==> src/rtl/pipe_control_pkg.sv <==
// Shared encodings, stage-control bundles and condition evaluation for the
// LEGv8 pipeline controller.
package pipe_control_pkg;

    localparam int PKG_XFER_W = 4;
    localparam int PKG_REG_W  = 5;

    // Opcode prefixes of instruction[31:21]; shorter prefixes cover immediate/offset bits.
    localparam logic [9:0]  OPC_ADDI  = 10'b1001000100;
    localparam logic [10:0] OPC_ADDS  = 11'b10101011000;
    localparam logic [10:0] OPC_SUBS  = 11'b11101011000;
    localparam logic [5:0]  OPC_B     = 6'b000101;
    localparam logic [7:0]  OPC_BCOND = 8'b01010100;
    localparam logic [7:0]  OPC_CBZ   = 8'b10110100;
    localparam logic [7:0]  OPC_CBNZ  = 8'b10110101;
    localparam logic [10:0] OPC_LDUR  = 11'b11111000010;
    localparam logic [10:0] OPC_LDURB = 11'b00111000010;
    localparam logic [10:0] OPC_STUR  = 11'b11111000000;
    localparam logic [10:0] OPC_STURB = 11'b00111000000;
    localparam logic [8:0]  OPC_MOVZ  = 9'b110100101;
    localparam logic [8:0]  OPC_MOVK  = 9'b111100101;

    typedef enum logic [3:0] {
        COND_EQ = 4'h0, COND_NE = 4'h1, COND_HS = 4'h2, COND_LO = 4'h3,
        COND_MI = 4'h4, COND_PL = 4'h5, COND_VS = 4'h6, COND_VC = 4'h7,
        COND_HI = 4'h8, COND_LS = 4'h9, COND_GE = 4'hA, COND_LT = 4'hB,
        COND_GT = 4'hC, COND_LE = 4'hD, COND_AL = 4'hE, COND_NV = 4'hF
    } cond_t;

    typedef enum logic [3:0] {
        OP_NONE, OP_ADDI, OP_ADDS, OP_SUBS, OP_B, OP_BCOND, OP_CBZ,
        OP_CBNZ, OP_LDUR, OP_LDURB, OP_STUR, OP_STURB, OP_MOVZ, OP_MOVK
    } op_t;

    localparam logic [2:0] ALU_ADD    = 3'd0;
    localparam logic [2:0] ALU_SUB    = 3'd1;
    localparam logic [2:0] ALU_PASSB  = 3'd2;
    localparam logic [2:0] ALU_MOVZ   = 3'd3;
    localparam logic [2:0] ALU_MOVK   = 3'd4;

    localparam logic [1:0] SRC_REG    = 2'd0;
    localparam logic [1:0] SRC_IMM12  = 2'd1;
    localparam logic [1:0] SRC_DADDR  = 2'd2;
    localparam logic [1:0] SRC_MOVIMM = 2'd3;

    localparam logic [1:0] WB_ALU     = 2'd0;
    localparam logic [1:0] WB_MEM     = 2'd1;

    typedef struct packed {
        logic [2:0] alu_op;
        logic [1:0] alu_src;
        logic       set_flag;
        logic       valid;
    } ex_ctrl_t;

    typedef struct packed {
        logic                  mem_write;
        logic                  mem_read;
        logic                  load_b;
        logic [PKG_XFER_W-1:0] xfer_size;
        logic                  valid;
    } mem_ctrl_t;

    typedef struct packed {
        logic                 reg_write;
        logic [1:0]           mem_to_reg;
        logic [PKG_REG_W-1:0] rd;
        logic                 valid;
    } wb_ctrl_t;

    localparam ex_ctrl_t  EX_BUBBLE  = '0;
    localparam mem_ctrl_t MEM_BUBBLE = '0;
    localparam wb_ctrl_t  WB_BUBBLE  = '0;

    // nzvc is packed {N, Z, V, C}.
    function automatic logic cond_holds(input logic [3:0] cond, input logic [3:0] nzvc);
        logic n, z, v, c, hold;
        {n, z, v, c} = nzvc;
        hold = 1'b1;
        case (cond)
            COND_EQ: hold = z;
            COND_NE: hold = !z;
            COND_HS: hold = c;
            COND_LO: hold = !c;
            COND_MI: hold = n;
            COND_PL: hold = !n;
            COND_VS: hold = v;
            COND_VC: hold = !v;
            COND_HI: hold = c && !z;
            COND_LS: hold = !(c && !z);
            COND_GE: hold = (n == v);
            COND_LT: hold = (n != v);
            COND_GT: hold = !z && (n == v);
            COND_LE: hold = !(!z && (n == v));
            default: hold = 1'b1;
        endcase
        return hold;
    endfunction

endpackage

==> src/rtl/pipe_control_decode.sv <==
// Combinational ID-stage decoder: classifies the instruction and builds the
// control bundles that travel down the pipeline, plus register-field taps.
module ctrl_decode
    import pipe_control_pkg::*;
#(
    parameter int XFER_W = PKG_XFER_W,
    parameter int REG_W  = PKG_REG_W
) (
    input  logic             instr_valid,
    input  logic [31:0]      instruction,
    output op_t              op,
    output ex_ctrl_t         ex_bundle,
    output mem_ctrl_t        mem_bundle,
    output wb_ctrl_t         wb_bundle,
    output logic             reg2loc,
    output logic [REG_W-1:0] rn,
    output logic [REG_W-1:0] rt,
    output logic [REG_W-1:0] src2,
    output logic [3:0]       cond
);

    logic [10:0] opc;
    logic        unused_shamt;

    assign opc          = instruction[31:21];
    assign unused_shamt = ^instruction[15:10];
    assign rn           = REG_W'(instruction[9:5]);
    assign rt           = REG_W'(instruction[4:0]);
    assign cond         = instruction[3:0];
    assign src2         = reg2loc ? REG_W'(instruction[20:16]) : rt;

    always_comb begin
        op = OP_NONE;
        if (opc[10:1] == OPC_ADDI)      op = OP_ADDI;
        else if (opc == OPC_ADDS)       op = OP_ADDS;
        else if (opc == OPC_SUBS)       op = OP_SUBS;
        else if (opc[10:5] == OPC_B)    op = OP_B;
        else if (opc[10:3] == OPC_BCOND) op = OP_BCOND;
        else if (opc[10:3] == OPC_CBZ)  op = OP_CBZ;
        else if (opc[10:3] == OPC_CBNZ) op = OP_CBNZ;
        else if (opc == OPC_LDUR)       op = OP_LDUR;
        else if (opc == OPC_LDURB)      op = OP_LDURB;
        else if (opc == OPC_STUR)       op = OP_STUR;
        else if (opc == OPC_STURB)      op = OP_STURB;
        else if (opc[10:2] == OPC_MOVZ) op = OP_MOVZ;
        else if (opc[10:2] == OPC_MOVK) op = OP_MOVK;
        if (!instr_valid) op = OP_NONE;
    end

    // Undefined opcodes fall through to all-zero bubbles.
    always_comb begin
        ex_bundle  = EX_BUBBLE;
        mem_bundle = MEM_BUBBLE;
        wb_bundle  = WB_BUBBLE;
        reg2loc    = 1'b0;
        wb_bundle.rd = REG_W'(instruction[4:0]);
        if (op != OP_NONE) begin
            ex_bundle.valid  = 1'b1;
            mem_bundle.valid = 1'b1;
            wb_bundle.valid  = 1'b1;
        end
        case (op)
            OP_ADDI: begin
                ex_bundle.alu_src   = SRC_IMM12;
                wb_bundle.reg_write = 1'b1;
            end
            OP_ADDS, OP_SUBS: begin
                ex_bundle.alu_op    = (op == OP_SUBS) ? ALU_SUB : ALU_ADD;
                ex_bundle.set_flag  = 1'b1;
                wb_bundle.reg_write = 1'b1;
                reg2loc             = 1'b1;
            end
            OP_CBZ, OP_CBNZ: ex_bundle.alu_op = ALU_PASSB;
            OP_LDUR, OP_LDURB: begin
                ex_bundle.alu_src    = SRC_DADDR;
                mem_bundle.mem_read  = 1'b1;
                mem_bundle.load_b    = (op == OP_LDURB);
                mem_bundle.xfer_size = (op == OP_LDURB) ? XFER_W'(1) : XFER_W'(8);
                wb_bundle.reg_write  = 1'b1;
                wb_bundle.mem_to_reg = WB_MEM;
            end
            OP_STUR, OP_STURB: begin
                ex_bundle.alu_src    = SRC_DADDR;
                mem_bundle.mem_write = 1'b1;
                mem_bundle.xfer_size = (op == OP_STURB) ? XFER_W'(1) : XFER_W'(8);
            end
            OP_MOVZ, OP_MOVK: begin
                ex_bundle.alu_op    = (op == OP_MOVK) ? ALU_MOVK : ALU_MOVZ;
                ex_bundle.alu_src   = SRC_MOVIMM;
                wb_bundle.reg_write = 1'b1;
            end
            default: ;
        endcase
    end

endmodule

==> src/rtl/pipe_control.sv <==
// Pipeline controller: hazard detection, ID-stage branch resolution, NZVC flag
// register and the ID->EX->MEM->WB control-bundle registers.
module pipe_control
    import pipe_control_pkg::*;
#(
    parameter int XFER_W = PKG_XFER_W,
    parameter int REG_W  = PKG_REG_W
) (
    input  logic        clk,
    input  logic        reset,
    input  logic        instr_valid,
    input  logic [31:0] instruction,
    input  logic        rd_is_zero,
    input  logic        ex_negative,
    input  logic        ex_zero,
    input  logic        ex_overflow,
    input  logic        ex_carry,
    output logic        stall,
    output logic        flush_if,
    output logic        br_taken,
    output logic        uncond_br,
    output logic        reg2loc,
    output ex_ctrl_t    ex_ctrl,
    output mem_ctrl_t   mem_ctrl,
    output wb_ctrl_t    wb_ctrl
);

    localparam logic [REG_W-1:0] XZR = '1;

    op_t              op;
    ex_ctrl_t         dec_ex, ex_q;
    mem_ctrl_t        dec_mem, ex_mem_q, mem_q;
    wb_ctrl_t         dec_wb, ex_wb_q, mem_wb_q, wb_q;
    logic             dec_reg2loc;
    logic [REG_W-1:0] rn, rt, src2;
    logic [3:0]       cond;
    logic [3:0]       nzvc_q, ex_flags, branch_flags;
    logic             load_use, cb_hazard, branch_cond;

    ctrl_decode #(.XFER_W(XFER_W), .REG_W(REG_W)) u_decode (
        .instr_valid (instr_valid),
        .instruction (instruction),
        .op          (op),
        .ex_bundle   (dec_ex),
        .mem_bundle  (dec_mem),
        .wb_bundle   (dec_wb),
        .reg2loc     (dec_reg2loc),
        .rn          (rn),
        .rt          (rt),
        .src2        (src2),
        .cond        (cond)
    );

    assign ex_flags     = {ex_negative, ex_zero, ex_overflow, ex_carry};
    assign branch_flags = (ex_q.valid && ex_q.set_flag) ? ex_flags : nzvc_q;
    assign ex_ctrl      = ex_q;
    assign mem_ctrl     = mem_q;
    assign wb_ctrl      = wb_q;

    // Flag-setters in EX are forwarded to B.cond, so they never cause a stall.
    always_comb begin
        load_use  = 1'b0;
        cb_hazard = 1'b0;
        if (instr_valid && ex_mem_q.valid && ex_mem_q.mem_read && ex_wb_q.rd != XZR)
            load_use = (ex_wb_q.rd == rn) || (ex_wb_q.rd == src2);
        if (op == OP_CBZ || op == OP_CBNZ) begin
            if (ex_wb_q.valid && ex_wb_q.reg_write && ex_wb_q.rd == rt && rt != XZR)
                cb_hazard = 1'b1;
            if (mem_q.valid && mem_q.mem_read && mem_wb_q.rd == rt && rt != XZR)
                cb_hazard = 1'b1;
        end
        branch_cond = (op == OP_B)
                   || (op == OP_BCOND && cond_holds(cond, branch_flags))
                   || (op == OP_CBZ   && rd_is_zero)
                   || (op == OP_CBNZ  && !rd_is_zero);
    end

    always_comb begin
        stall     = 1'b0;
        br_taken  = 1'b0;
        flush_if  = 1'b0;
        uncond_br = 1'b0;
        reg2loc   = 1'b0;
        if (!reset) begin
            stall     = load_use || cb_hazard;
            br_taken  = branch_cond && !stall;
            flush_if  = br_taken;
            uncond_br = (op == OP_B);
            reg2loc   = dec_reg2loc;
        end
    end

    always_ff @(posedge clk) begin
        if (reset) begin
            nzvc_q   <= 4'b0000;
            ex_q     <= EX_BUBBLE;
            ex_mem_q <= MEM_BUBBLE;
            ex_wb_q  <= WB_BUBBLE;
            mem_q    <= MEM_BUBBLE;
            mem_wb_q <= WB_BUBBLE;
            wb_q     <= WB_BUBBLE;
        end else begin
            if (ex_q.valid && ex_q.set_flag)
                nzvc_q <= ex_flags;
            ex_q     <= stall ? EX_BUBBLE  : dec_ex;
            ex_mem_q <= stall ? MEM_BUBBLE : dec_mem;
            ex_wb_q  <= stall ? WB_BUBBLE  : dec_wb;
            mem_q    <= ex_mem_q;
            mem_wb_q <= ex_wb_q;
            wb_q     <= mem_wb_q;
        end
    end

endmodule

==> config.mk <==
export PLATFORM = ihp-sg13g2
export DESIGN_NAME = pipe_control
export DESIGN_NICKNAME = d
export VERILOG_FILES = /design/src/rtl/pipe_control_pkg.sv /design/src/rtl/pipe_control_decode.sv /design/src/rtl/pipe_control.sv
export SDC_FILE = /design/constraint.sdc
export NUM_CORES = 1
export LEC_CHECK = 0
export BUFFER_PORTS_ARGS = -buffer_cell sg13g2_buf_2
export CAP_MARGIN = 20
export CORE_MARGIN = 30
export CORE_UTILIZATION = 45
export CTS_CLUSTER_SIZE = 5
export DETAILED_ROUTE_END_ITERATION = 10
export PLACE_DENSITY = 0.75
export SYNTH_ARGS = -nofsm -noshare
export SYNTH_HDL_FRONTEND = slang
export SYNTH_SLANG_ARGS = --single-unit
==> constraint.sdc <==
create_clock -name clk -period 2.2 [get_ports clk]
set_input_delay 0.44 -clock clk [delete_from_list [all_inputs] [get_ports clk]]
set_output_delay 0.44 -clock clk [all_outputs]
set_load 0.01 [all_outputs]
# [Word-level counts from Yosys, hierarchy flattened]
# Cells that the tools add are included.
[totals] out_inout_bits=29 reg_bits=51 elab_cells=153
[classes] n_eq_ne=47 bitwise_logic=1 muxes=40 n_reduce_logical=41
[op_table] cell="$mux 4" n=17
[op_table] cell="$eq 4x4->1 const B" n=12
[op_table] cell="$eq 11x11->1 const B" n=4
[op_table] cell="$eq 4x3->1 const B" n=8
[op_table] cell="$eq 11x9->1 const B" n=2
[op_table] cell="$eq 5x5->1" n=4
[op_table] cell="$eq 9x9->1 const B" n=2
[op_table] cell="$eq 4x2->1 const B" n=4
[op_table] cell="$eq 8x8->1 const B" n=2
[op_table] cell="$logic_and 1x1->1" n=16
[op_table] cell="$mux 1" n=16
[op_table] cell="$pmux 1 s14" n=1
[op_table] cell="$reduce_or 2->1" n=6
[op_table] cell="$eq 10x10->1 const B" n=1
[op_table] cell="$ne 5x5->1 const B" n=2
[op_table] cell="$pmux 3 s3" n=1
[op_table] cell="$eq 4x1->1 const B" n=2
[op_table] cell="$eq 8x7->1 const B" n=1
[op_table] cell="$logic_not 1->1" n=8
[op_table] cell="$pmux 4 s2" n=1
[op_table] cell="$reduce_or 7->1" n=1
[op_table] cell="$eq 6x3->1 const B" n=1
[op_table] cell="$logic_or 1x1->1" n=6
[op_table] cell="$pmux 2 s3" n=1
[op_table] cell="10 further kinds" n=10

# [Depth between registers and ports, before layout]
# Gate-level depths: netlist of the first run.
[depth] word_depth=26 ltp_mapped=11 depth_no_buf=7

# [Hierarchy]
# From an unflattened synthesis of the first run, not the netlist that was laid out.
[unflattened] hier_cells=295 hier_area_um2=5147.4
[by_module_without_submodules] module="pipe_control" area_per_inst_um2=4165.9 seq_area_each_um2=2645.4 instances=1 cells_per_inst=189
[by_module_without_submodules] module="ctrl_decode" area_per_inst_um2=981.6 seq_area_each_um2=0.0 instances=1 cells_per_inst=106

# [Worst setup path before layout of the first run]
# Ideal clock, no wire load.
[synth_path] kind="input to output" startpoint="input instruction[21]" endpoint="output flush_if" n_path_buf=2 required_ps=1760 stages=9 setup_slack_ps=-118 arrival_time_ps=1878 cell_sequence="nand3b_1 -> nor4_1 -> or2_1 -> and3_1 -> mux2_1 -> or4_1 -> buf_8 -> nor4_2 -> buf_1"
[synth_between] elab_chain_cells=24 word_cells_on_any_way=42 cone_classes="eq/ne (13); mux (17); reduce/logical (12)"
[synth_lines] item="start: declaration" line_no="pipe_control.sv:12" source="input logic [31:0] instruction,"
[synth_lines] item="$eq 11x9->1" line_no="pipe_control_decode.sv:44" source="else if (opc == OPC_STURB) op = OP_STURB;"
[synth_lines] item="$mux 4" line_no="pipe_control_decode.sv:44"
[synth_lines] item="$mux 4" line_no="pipe_control_decode.sv:43" source="else if (opc == OPC_STUR) op = OP_STUR;"
[synth_lines] item="$mux 4" line_no="pipe_control_decode.sv:42" source="else if (opc == OPC_LDURB) op = OP_LDURB;"
[synth_lines] item="$mux 4" line_no="pipe_control_decode.sv:41" source="else if (opc == OPC_LDUR) op = OP_LDUR;"
[synth_lines] item="$mux 4" line_no="pipe_control_decode.sv:40" source="else if (opc[10:3] == OPC_CBNZ) op = OP_CBNZ;"
[synth_lines] item="$mux 4" line_no="pipe_control_decode.sv:39" source="else if (opc[10:3] == OPC_CBZ) op = OP_CBZ;"
[synth_lines] item="$mux 4" line_no="pipe_control_decode.sv:38" source="else if (opc[10:3] == OPC_BCOND) op = OP_BCOND;"
[synth_lines] item="[... 8 more ...]"
[synth_lines] item="$mux 5" line_no="pipe_control_decode.sv:30" source="assign src2 = reg2loc ? REG_W'(instruction[20:16]) : rt;"
[synth_lines] item="$eq 5x5->1" line_no="pipe_control.sv:65" source="load_use = (ex_wb_q.rd == rn) || (ex_wb_q.rd == src2);"
[synth_lines] item="$logic_or 1x1->1" line_no="pipe_control.sv:65"
[synth_lines] item="$mux 1" line_no="pipe_control.sv:64" source="if (instr_valid && ex_mem_q.valid && ex_mem_q.mem_read && ex_wb_q.rd != XZR)"
[synth_lines] item="$logic_or 1x1->1" line_no="pipe_control.sv:85" source="stall = load_use || cb_hazard;"
[synth_lines] item="$logic_not 1->1" line_no="pipe_control.sv:86" source="br_taken = branch_cond && !stall;"
[synth_lines] item="$logic_and 1x1->1 *" line_no="pipe_control.sv:86"
[synth_lines] item="$mux 1 *"
[synth_lines] item="end: declaration" line_no="pipe_control.sv:19" source="output logic flush_if,"
# Mark *: on every way between the ends. The rest lies on a longest branch, timed or not.

# [Worst setup path in the final report of the first run]
[layout_path] startpoint="input instruction[21]" endpoint="output flush_if"
[layout_between] elab_chain_cells=24 word_cells_on_any_way=42 cone_classes="eq/ne (13); mux (17); reduce/logical (12)"
[layout_lines] item="$eq 11x9->1" line_no="pipe_control_decode.sv:44"
[layout_lines] item="$mux 4" line_no="pipe_control_decode.sv:44"
[layout_lines] item="$mux 4" line_no="pipe_control_decode.sv:43"
[layout_lines] item="$mux 4" line_no="pipe_control_decode.sv:42"
[layout_lines] item="$mux 4" line_no="pipe_control_decode.sv:41"
[layout_lines] item="$mux 4" line_no="pipe_control_decode.sv:40"
[layout_lines] item="$mux 4" line_no="pipe_control_decode.sv:39"
[layout_lines] item="$mux 4" line_no="pipe_control_decode.sv:38"
[layout_lines] item="[... 8 more ...]"
[layout_lines] item="$mux 5" line_no="pipe_control_decode.sv:30"
[layout_lines] item="$eq 5x5->1" line_no="pipe_control.sv:65"
[layout_lines] item="$logic_or 1x1->1" line_no="pipe_control.sv:65"
[layout_lines] item="$mux 1" line_no="pipe_control.sv:64"
[layout_lines] item="$logic_or 1x1->1" line_no="pipe_control.sv:85"
[layout_lines] item="$logic_not 1->1" line_no="pipe_control.sv:86"
[layout_lines] item="$logic_and 1x1->1 *" line_no="pipe_control.sv:86"
[layout_lines] item="$mux 1 *" line_no="pipe_control.sv:84" source="if (!reset) begin"
# Marks and branches as above.

==> reports/results.txt, run 1 <==
Outcome: finished, violations left
Failing checks: negative setup slack
Area leader, netlist: dfrbpq_1
Worst r2r path cells: 7
CTS Buf Count: 9
Hold depth: 1
Worst-path clk slew: 0.04 ns
Initial Util: 0.462
N_taps: 0
Critical Path AT: 1.76 ns
Post-DP Area: 0.00508 mm2
CP Capture Type: output pin
Post-Syn Instances: 230
Final setup violation count: 1
1st-iter DRT viols: 161
Skew final: 0.00596 ns
Fillers: 494
Leak Pwr: 251 nW
Via count: 1864
Area growth syn-to-layout: 30.5%
Via density: 5.08
Fmax: 454 MHz
Share of cells above drive strength 1: 0.256
Max-fanout violation count: 0
Area contributors post-synth: dfrbpq_1 (49%), nor2b_1 (5.8%), xor2_1 (4.8%), xnor2_1 (4.2%), nor4_2 (3.1%)
Die span in x: 157 um
First-pass GRT wire length: 12.7 mm
Crit Path Class: in -> out
Critical path required time: 1.76 ns
#FFs+latches synth: 42
Root Buffer: buf_4
Worst Hold Class: reg -> reg
Vias in the first global route: 1906
Fin cells: 367
Largest net degree at the start of global routing: 9
Mean post-synth cell area: 18.2 um2
Tot GR Track Use: 0.0481
CTS tree: done
Synth Cell Area: 0.00419 mm2
Seq/Total Area, Yosys: 0.491
Placed cell count: 341
Grt total ovfl: 0
Unique cell type count in the Yosys netlist: 34
Row count: 25
Max-slew violation count: 0
Die Height: 157 um
Metal2 WL: 4.92 mm
Final min period: 2.20 ns
Cell Pwr Density: 275 mW/mm2
Initial DRT Pass Iterations: 4
WL Metal4: 128 um
Max clock buf depth: 2
Final antenna-violating net count: 0
H-tree depth reported by CTS: 3
GP Congestion: 0.515
Core ar.: 0.00907 mm2
Warnings from Yosys: 1
IO buf count: 59
Nets: 403
R2R setup slack: 0.56 ns
Final Worst Setup Slack: -0.00117 ns
Max Cap Violations: 0
WL per Instance: 23.6 um
Synth top area share: 0.491
CP startpoint kind: input pin
IO Count: 69
Post-detail-place hpwl: 7.11 mm
CP Max Fanout: 2
Peak supply drop: 2.33 mV
Final wirelength: 8.64 mm
RSZ-0062 raised after global routing: true
Die area: 0.0245 mm2
Sink Count: 42
Top_reg_cell synth: dfrbpq_1
Hold Vio Cnt, Final: 0
Post-CTS Hold Fix Bufs: 0
Initial antenna violation count: 0
Worst-margin pin slew: 0.388 ns
Metal3 wire len: 3.58 mm
DR DRC count: 0
Skew-Pair Late Insertion Delay: 0.23 ns
Antenna cell count: 0
Max_slew headroom: 0.845
Post-route cell area: 0.00547 mm2
Fin crit share: 1.00
[flip-flops by register name, indices dropped and copies added, names as in the netlist]
signal,cells
ex_wb_q,8
mem_wb_q,8
wb_ctrl,8
ex_ctrl,6
ex_mem_q,4
mem_ctrl,4
nzvc_q,4
[layout by cell type, fill, tap and decap left out]
cell type and count:
or4_1 2, or2_1 4, nand2b_2 2, and4_1 2, tielo 3, and3_1 4
nand4_1 3, nor2_1 4, inv_1 16, nor3_2 5, a21oi_1 2, a22oi_1 3
and2_1 5, a221oi_1 2, buf_8 5, mux2_1 6, nand2b_1 8, dfrbpq_1 42
nand2_1 6, xnor2_1 12, buf_1 31, xor2_1 14, nor2_2 4, or3_1 2
nor3_1 10, nand2_2 1, buf_16 1, nor4_2 9, buf_4 10, nor4_1 7
tiehi 42, nand3_1 7, nand3b_1 2, nor2b_1 26, mux4_1 2, o21ai_1 5
nor2b_2 1, a21o_1 1, buf_2 56
[what timing repair did]
action                                 CTS  global route
resized for setup                        3            13
endpoints found under the hold margin    0             0
gates cloned                             0             0
setup endpoints to repair                3             3
setup buffers                            4             7
pin swaps                                0             5
[per-stage QoR]
step / TNS (ns) / hold slack [ns] / power, mW / utilization / setup WS (ns)
finish: -0.00117 / 0.265 / 1.50 / 0.603 / -0.00117
global route: -0.223 / 0.269 / 1.56 / 0.603 / -0.0962
CTS: 0 / 0.266 / 1.51 / 0.584 / 0.00290
global placement: -0.0272 / 0.249 / 1.17 / 0.560 / -0.0136
floorplan: -0.0919 / 0.246 / 1.13 / - / -0.0919
detailed placement: -0.0708 / 0.248 / 1.17 / 0.560 / -0.0295
[worst max-delay path: stages]
cell and delay [ns]:
buf_8 0.05, nand3b_1 0.14, nor4_2 0.18, or2_1 0.11, and3_1 0.15, mux2_1 0.18, or4_1 0.23, nor4_2 0.14
buf_2 0.13
[synth_stat cells, types with 3 or more instances]
library cell  count
nand3_1           7
o21ai_1           5
nor3_1           11
nor2_2            3
xnor2_1          12
nor2_1            5
nand4_1           3
and2_1            5
a22oi_1           3
buf_1            12
nor3_2            4
nor4_1           10
mux2_1            6
inv_1            10
dfrbpq_1         42
xor2_1           14
nor2b_1          27
nor4_2            6
nand2b_1          8
nand2_1           7
buf_8             3
and3_1            4
or2_1             4
[cells by family after synthesis]
group / synth area share
compound gates: 0.0329
xor+xnor: 0.0900
buf+inv: 0.0506
other cells: 0.00346
flops: 0.491
mux: 0.0441
simple gates: 0.288
[final timing paths]
check / to / from
min reg2reg: wb_ctrl[8] / mem_wb_q[8]
max: flush_if / instruction[21]
min: wb_ctrl[8] / mem_wb_q[8]
max reg2reg: ex_ctrl[5] / ex_wb_q[2]
[layer usage]
layer   GRT usage  up-vias  share of wire
Metal1          -     1050              -
Metal3     0.0728       40           0.41
Metal5          0        -         0.0013
Metal4   0.000374        4          0.015
Metal2      0.125      770           0.57
[final cells by class]
class | count | area, um2 | share of cell area
tie | 45 | 327 | 0.0597
timing repair buffer | 94 | 911 | 0.166
multi-input combinational | 161 | 1960 | 0.358
sequential | 42 | 2060 | 0.376
inverter | 10 | 54.4 | 0.00995
clock inverter | 6 | 32.7 | 0.00597
clock buffer | 9 | 131 | 0.0239
[where the power goes]
| group | internal, mW | switching, mW |
|---|---|---|
| Sequential | 1.04 | 0.00683 |
| Clock | 0.158 | 0.173 |
| Combinational | 0.0625 | 0.0614 |
| Total | 1.26 | 0.241 |
Note: power is estimated with default switching activity, not from simulation.
==> run 2: changes to the inputs <==
--- a/config.mk
+++ b/config.mk
@@ -5,6 +5,7 @@
 export SDC_FILE = /design/constraint.sdc
 export NUM_CORES = 1
 export LEC_CHECK = 0
+export ABC_AREA = 1
 export BUFFER_PORTS_ARGS = -buffer_cell sg13g2_buf_2
 export CAP_MARGIN = 20
 export CORE_MARGIN = 30
@@ -15,3 +16,4 @@
 export SYNTH_ARGS = -nofsm -noshare
 export SYNTH_HDL_FRONTEND = slang
 export SYNTH_SLANG_ARGS = --single-unit
+export TNS_END_PERCENT = 30
==> reports/results.txt, run 2 <==
Outcome: finished, violations left (unchanged)
Failing checks: negative setup slack (unchanged)
Skew final: 0.00763 ns (was 0.00596 ns)
Via count: 2371 (was 1864)
Grt total ovfl: 0 (unchanged)
First-pass GRT wire length: 14.3 mm (was 12.7 mm)
Unique cell type count in the Yosys netlist: 31 (was 34)
Initial DRT Pass Iterations: 4 (unchanged)
CP max stage cell: nand3_1 (was or4_1)
Worst-margin pin slew: 0.240 ns (was 0.388 ns)
CP startpoint kind: input pin (unchanged)
CTS tree: done (unchanged)
Placed cell count: 437 (was 341)
Die area: 0.0252 mm2 (was 0.0245 mm2)
Final wirelength: 9.79 mm (was 8.64 mm)
Leak Pwr: 263 nW (was 251 nW)
IO buf count: 59 (unchanged)
Via density: 5.03 (was 5.08)
Nets: 507 (was 403)
Max-slew violation count: 0 (unchanged)
Antenna cell count: 0 (unchanged)
Hold Vio Cnt, Final: 0 (unchanged)
Fin cells: 471 (was 367)
#FFs+latches synth: 42 (unchanged)
Fillers: 545 (was 494)
Warnings from Yosys: 1 (unchanged)
Area of the multi-input gates: 0.00196 mm2 (about the same)
Final Worst Setup Slack: -0.318 ns (was -0.00117 ns)
Core ar.: 0.00967 mm2 (was 0.00907 mm2)
Die span in x: 159 um (was 157 um)
Post-synth top cells: dfrbpq_1 (42), nor2_1 (39), nand2_1 (38), inv_1 (34), nand3_1 (18) (was dfrbpq_1 (42), nor2b_1 (27), xor2_1 (14), buf_1 (12), xnor2_1 (12))
R2R setup slack: 0.69 ns (was 0.56 ns)
Cell Pwr Density: 258 mW/mm2 (was 275 mW/mm2)
Largest net degree at the start of global routing: 9 (unchanged)
RSZ-0062 raised after global routing: true (unchanged)
Area growth syn-to-layout: 33.3% (was 30.5%)
Post-detail-place hpwl: 7.87 mm (was 7.11 mm)
Most numerous cell in the Yosys netlist: dfrbpq_1 (unchanged)
Tot GR Track Use: 0.0500 (was 0.0481)
Storage cell area: 0.00206 mm2 (unchanged)
Most frequent CP cell: buf_1 (was nor4_2)
Metal2 usage: 0.127 (was 0.125)
Final min period: 2.52 ns (was 2.20 ns)
CP Capture Type: output pin (unchanged)
Metal4 Usage GRT: 0 (was 0.000374)
Grt Metal3 use: 0.0784 (was 0.0728)
Initial antenna violation count: 0 (unchanged)
Final antenna-violating net count: 0 (unchanged)
Share of cells above drive strength 1: 0.253 (was 0.256)
H-tree depth reported by CTS: 3 (unchanged)
Global-route layer with the greatest usage: Metal2 (unchanged)
Crit Path Class: in -> out (unchanged)
N_taps: 0 (unchanged)
Max clock buf depth: 2 (unchanged)
Fmax: 397 MHz (was 454 MHz)
Mean post-synth cell area: 14.4 um2 (was 18.2 um2)
Seq/Total Area, Yosys: 0.468 (was 0.491)
Post-Syn Instances: 306 (was 230)
GP Congestion: 0.513 (was 0.515)
DR DRC count: 0 (unchanged)
Max_slew headroom: 0.904 (was 0.845)
Util after Layout: 0.605 (was 0.603)
Area contributors post-synth: dfrbpq_1 (47%), nor2_1 (6.4%), nand2_1 (6.3%), inv_1 (4.2%), nand3_1 (3.7%) (was dfrbpq_1 (49%), nor2b_1 (5.8%), xor2_1 (4.8%), xnor2_1 (4.2%), nor4_2 (3.1%))
Worst Hold Class: reg -> reg (unchanged)
Sink Count: 42 (unchanged)
CP Max Fanout: 7 (was 2)
Worst setup startpoint: instruction[26] (was instruction[21])
Fin crit share: 1.14 (was 1.00)
Worst-path clk slew: 0.04 ns (about the same)
Hold_sp: mem_wb_q[8] (unchanged)
Reg-to-reg startpoint: ex_wb_q[3] (was ex_wb_q[2])
Max Cap Violations: 0 (unchanged)
CP Buf/Inv Count: 17 (was 2)
Top_reg_cell synth: dfrbpq_1 (unchanged)
CTS Buf Count: 9 (unchanged)
Skew-Pair Late Insertion Delay: 0.23 ns (about the same)
Row count: 26 (was 25)
Die Height: 159 um (was 157 um)
Critical Path AT: 2.08 ns (was 1.76 ns)
1st-iter DRT viols: 159 (was 161)
Crit path max-delay family: buffers and inverters (was simple AND/OR/NAND/NOR gates)
Area leader, netlist: dfrbpq_1 (unchanged)
Synth top area share: 0.468 (was 0.491)
Slowest stage delay, CP: 0.11 ns (was 0.23 ns)
Initial Util: 0.454 (was 0.462)
IO Count: 69 (unchanged)
Root Buffer: buf_4 (unchanged)
Peak supply drop: 5.92 mV (was 2.33 mV)
Commonest non-fill, non-tap cells in the layout: buf_2 (58), buf_1 (56), dfrbpq_1 (42), tiehi (42), inv_1 (39) (was buf_2 (56), dfrbpq_1 (42), tiehi (42), buf_1 (31), nor2b_1 (26))
Vias in the first global route: 2314 (was 1906)
Commonest non-fill, non-tap cell in the layout: buf_2 (unchanged)
Critical path required time: 1.76 ns (about the same)
Synth Cell Area: 0.00439 mm2 (was 0.00419 mm2)
WL per Instance: 20.8 um (was 23.6 um)
Final setup violation count: 4 (was 1)
Max-fanout violation count: 0 (unchanged)
Hold_ws: 0.262 ns (was 0.265 ns)
-- run 2: cell count changes after synthesis, moves of 6 or more --
cell / change
nand2_2: +13
mux2_1: -6
nor2b_1: -17
o21ai_1: +9
nor2_1: +34
nand2_1: +31
a21oi_1: +7
nor2_2: +9
nor4_1: -7
xnor2_1: -6
xor2_1: -13
nand3_1: +11
nor4_2: -6
inv_1: +24
-- run 2: per-layer routing --
metal,up-vias,routed length (um)
Metal1,1292,-
Metal4,0,363
Metal3,64,4180
Metal5,-,0
Metal2,1015,5240
-- run 2: logic make-up (layout without fill, tap and decap cells) --
kind of cell	Yosys count	count (layout)	share of synthesized area
buffers and inverters	54	176	0.0909
XOR/XNOR	7	7	0.0231
other	2	45	0.00330
AO/OA/AOI/OAI	35	35	0.0801
flip-flops	42	42	0.468
AND/OR/NAND/NOR	166	166	0.334
-- run 2: layout make-up --
class,count,area share
tie,45,0.0558
timing repair buffer,121,0.187
clock inverter,6,0.00558
inverter,40,0.0425
multi-input combinational,208,0.336
sequential,42,0.352
clock buffer,9,0.0223
-- run 2: power breakdown --
| group | internal [mW] | switching, mW |
|---|---|---|
| Combinational | 0.0566 | 0.0762 |
| Sequential | 1.04 | 0.00472 |
| Clock | 0.158 | 0.171 |
| Total | 1.26 | 0.252 |
-- run 2: path summary, 6_finish.rpt --
check / to / cells past startpoint
max reg2reg: ex_mem_q[5] / 11
min: wb_ctrl[8] / 1
min reg2reg: wb_ctrl[8] / 1
max: reg2loc / 25
-- run 2: what timing repair did --
item	CTS	global route
pin swaps	2	14
resized for setup	0	20
hold buffers	0	0
setup endpoints to repair	4	16
cloned	0	0
setup buffers	0	19
-- run 2: per-stage QoR --
stage	TNS, ns	area (um2)	power (mW)	setup WS (ns)
final	-1.05	5850	1.51	-0.318
after global routing	-1.64	5850	1.57	-0.465
after CTS	-0.715	5570	1.51	-0.249
after detailed placement	-3.36	5410	1.18	-0.247
after global placement	-2.38	5410	1.17	-0.194
after floorplan	-0.173	4710	1.13	-0.144
==> run 3: changes to the inputs <==
==> constraint.sdc (replaced) <==
create_clock -name clk -period 2.08 [get_ports clk]
set_input_delay 0.416 -clock clk [delete_from_list [all_inputs] [get_ports clk]]
set_output_delay 0.416 -clock clk [all_outputs]
set_load 0.01 [all_outputs]
==> reports/results.txt, run 3 (synthesis gave the netlist of run 2 again) <==
Worst r2r path cells: 10 (was 11)
Skew final: 0.00870 ns (was 0.00763 ns)
Core ar.: 0.00967 mm2 (unchanged)
Critical Path AT: 1.97 ns (was 2.08 ns)
Nets: 512 (was 507)
Commonest non-fill, non-tap cells in the layout: buf_1 (61), buf_2 (54), dfrbpq_1 (42), tiehi (42), inv_1 (37) (was buf_2 (58), buf_1 (56), dfrbpq_1 (42), tiehi (42), inv_1 (39))
Sink Count: 42 (unchanged)
IO Count: 69 (unchanged)
Die span in x: 159 um (unchanged)
Outcome: finished, violations left (unchanged)
Vias in the first global route: 2427 (was 2314)
N_taps: 0 (unchanged)
Worst-margin pin slew: 0.215 ns (was 0.240 ns)
H-tree depth reported by CTS: 3 (unchanged)
Crit Path Class: in -> out (unchanged)
Tot GR Track Use: 0.0552 (was 0.0500)
RSZ-0062 raised after global routing: true (unchanged)
Setup TNS: -0.892 ns (was -1.05 ns)
DR DRC count: 0 (unchanged)
Hold_ws: 0.262 ns (about the same)
Grt total ovfl: 0 (unchanged)
Post-detail-place hpwl: 7.82 mm (was 7.87 mm)
Initial antenna violation count: 0 (unchanged)
1st-iter DRT viols: 231 (was 159)
WL per Instance: 22.0 um (was 20.8 um)
CP startpoint kind: input pin (unchanged)
Max-slew violation count: 0 (unchanged)
CTS Buf Count: 9 (unchanged)
Max Cap Violations: 0 (unchanged)
GP Congestion: 0.513 (about the same)
Max clock buf depth: 2 (unchanged)
Final antenna-violating net count: 0 (unchanged)
Commonest non-fill, non-tap cell in the layout: buf_1 (was buf_2)
Hold depth: 1 (unchanged)
Worst Hold Class: reg -> reg (unchanged)
Leak Pwr: 263 nW (about the same)
Final wirelength: 10.5 mm (was 9.79 mm)
Initial DRT Pass Iterations: 4 (unchanged)
Area growth syn-to-layout: 36.9% (was 33.3%)
Die Height: 159 um (unchanged)
CP Max Fanout: 4 (was 7)
Worst setup startpoint: instruction[22] (was instruction[26])
Skew-Pair Late Insertion Delay: 0.23 ns (about the same)
Max_slew headroom: 0.914 (was 0.904)
CP Capture Type: output pin (unchanged)
Failing checks: negative setup slack (unchanged)
Largest net degree at the start of global routing: 9 (unchanged)
Final Worst Setup Slack: -0.304 ns (was -0.318 ns)
Final min period: 2.38 ns
Row count: 26 (unchanged)
Worst-path clk slew: 0.04 ns (about the same)
Reg-to-reg startpoint: ex_wb_q[3] (unchanged)
Fmax: 420 MHz
Die area: 0.0252 mm2 (unchanged)
CTS tree: done (unchanged)
First-pass GRT wire length: 15.7 mm (was 14.3 mm)
Fillers: 524 (was 545)
Via density: 5.05 (was 5.03)
Root Buffer: buf_4 (unchanged)
Initial Util: 0.454 (unchanged)
Hold Vio Cnt, Final: 0 (unchanged)
Final setup violation count: 4 (unchanged)
Share of cells above drive strength 1: 0.258 (was 0.253)
Cell Pwr Density: 269 mW/mm2 (was 258 mW/mm2)
Fin crit share: 1.15
Critical path required time: 1.66 ns (was 1.76 ns)
Peak supply drop: 2.54 mV (was 5.92 mV)
IO buf count: 59 (unchanged)
Via count: 2404 (was 2371)
Antenna cell count: 0 (unchanged)
Hold_sp: ex_mem_q[5] (was mem_wb_q[8])
Util after Layout: 0.622 (was 0.605)
Max-fanout violation count: 0 (unchanged)
-- run 3: cell types whose count changed in the layout (fill, tap and decap cells not counted), sizes merged --
cell	previous run	this run
buf	130	135
-- run 3: per-stage QoR --
stage                     setup slack [ns]  std cells  instance area, um2  power (mW)
after floorplan                     -0.216        349                4710        1.20
after CTS                           -0.225        482                5960        1.62
after global placement              -0.244        440                5430        1.24
after detailed placement            -0.287        440                5430        1.25
after global routing                -0.438        476                6010        1.67
final                               -0.304        476                6010        1.62
-- run 3: critical path: stages --
cell	delay, ns
buf_2	0.06
inv_1	0.05
nand4_1	0.14
nor2_2	0.11
nor2_2	0.06
nand2_2	0.06
inv_4	0.04
nor2_2	0.08
buf_2	0.11
buf_1	0.07
nand3_1	0.09
nand3_1	0.05
nand2_1	0.06
nand2_1	0.04
nor2b_1	0.04
nand2_2	0.03
nand2_2	0.06
nand2_2	0.04
nand3_1	0.11
nor3_2	0.14
buf_2	0.12
-- run 3: worst paths after layout --
kind,end,slack (ns)
worst min-delay path,mem_ctrl[5],0.26
worst max register to register,ex_ctrl[5],0.59
worst min register to register,mem_ctrl[5],0.26
worst max-delay path,br_taken,-0.30
-- run 3: layout make-up --
cell class | count | area [um2] | share of cell area
flip-flops and latches | 42 | 2060 | 0.342
multi-input cells | 208 | 1960 | 0.326
repair buffers | 126 | 1240 | 0.206
tie cells | 45 | 327 | 0.0543
inverters | 40 | 263 | 0.0438
clock buffers | 9 | 131 | 0.0217
clock inverters | 6 | 32.7 | 0.00543
-- run 3: repair_timing --
action                     4_1_cts  5_1_grt
hold buffers                     0        0
setup endpoints to repair       11       19
setup buffers                   27        5
gates resized for setup         18       16
pin swaps                        3       14
-- run 3: where the power goes --
part | internal (mW) | switching (mW)
combinational | 0.0693 | 0.0832
sequential | 1.10 | 0.00549
clock | 0.168 | 0.191
total | 1.34 | 0.279
-- run 3: routing by layer --
metal / wire, um / part of all wire / track usage
Metal2: 5860 / 0.56 / 0.144
Metal3: 4240 / 0.40 / 0.0817
Metal4: 361 / 0.035 / 0.00246
Metal5: 3 / 0.00029 / 0
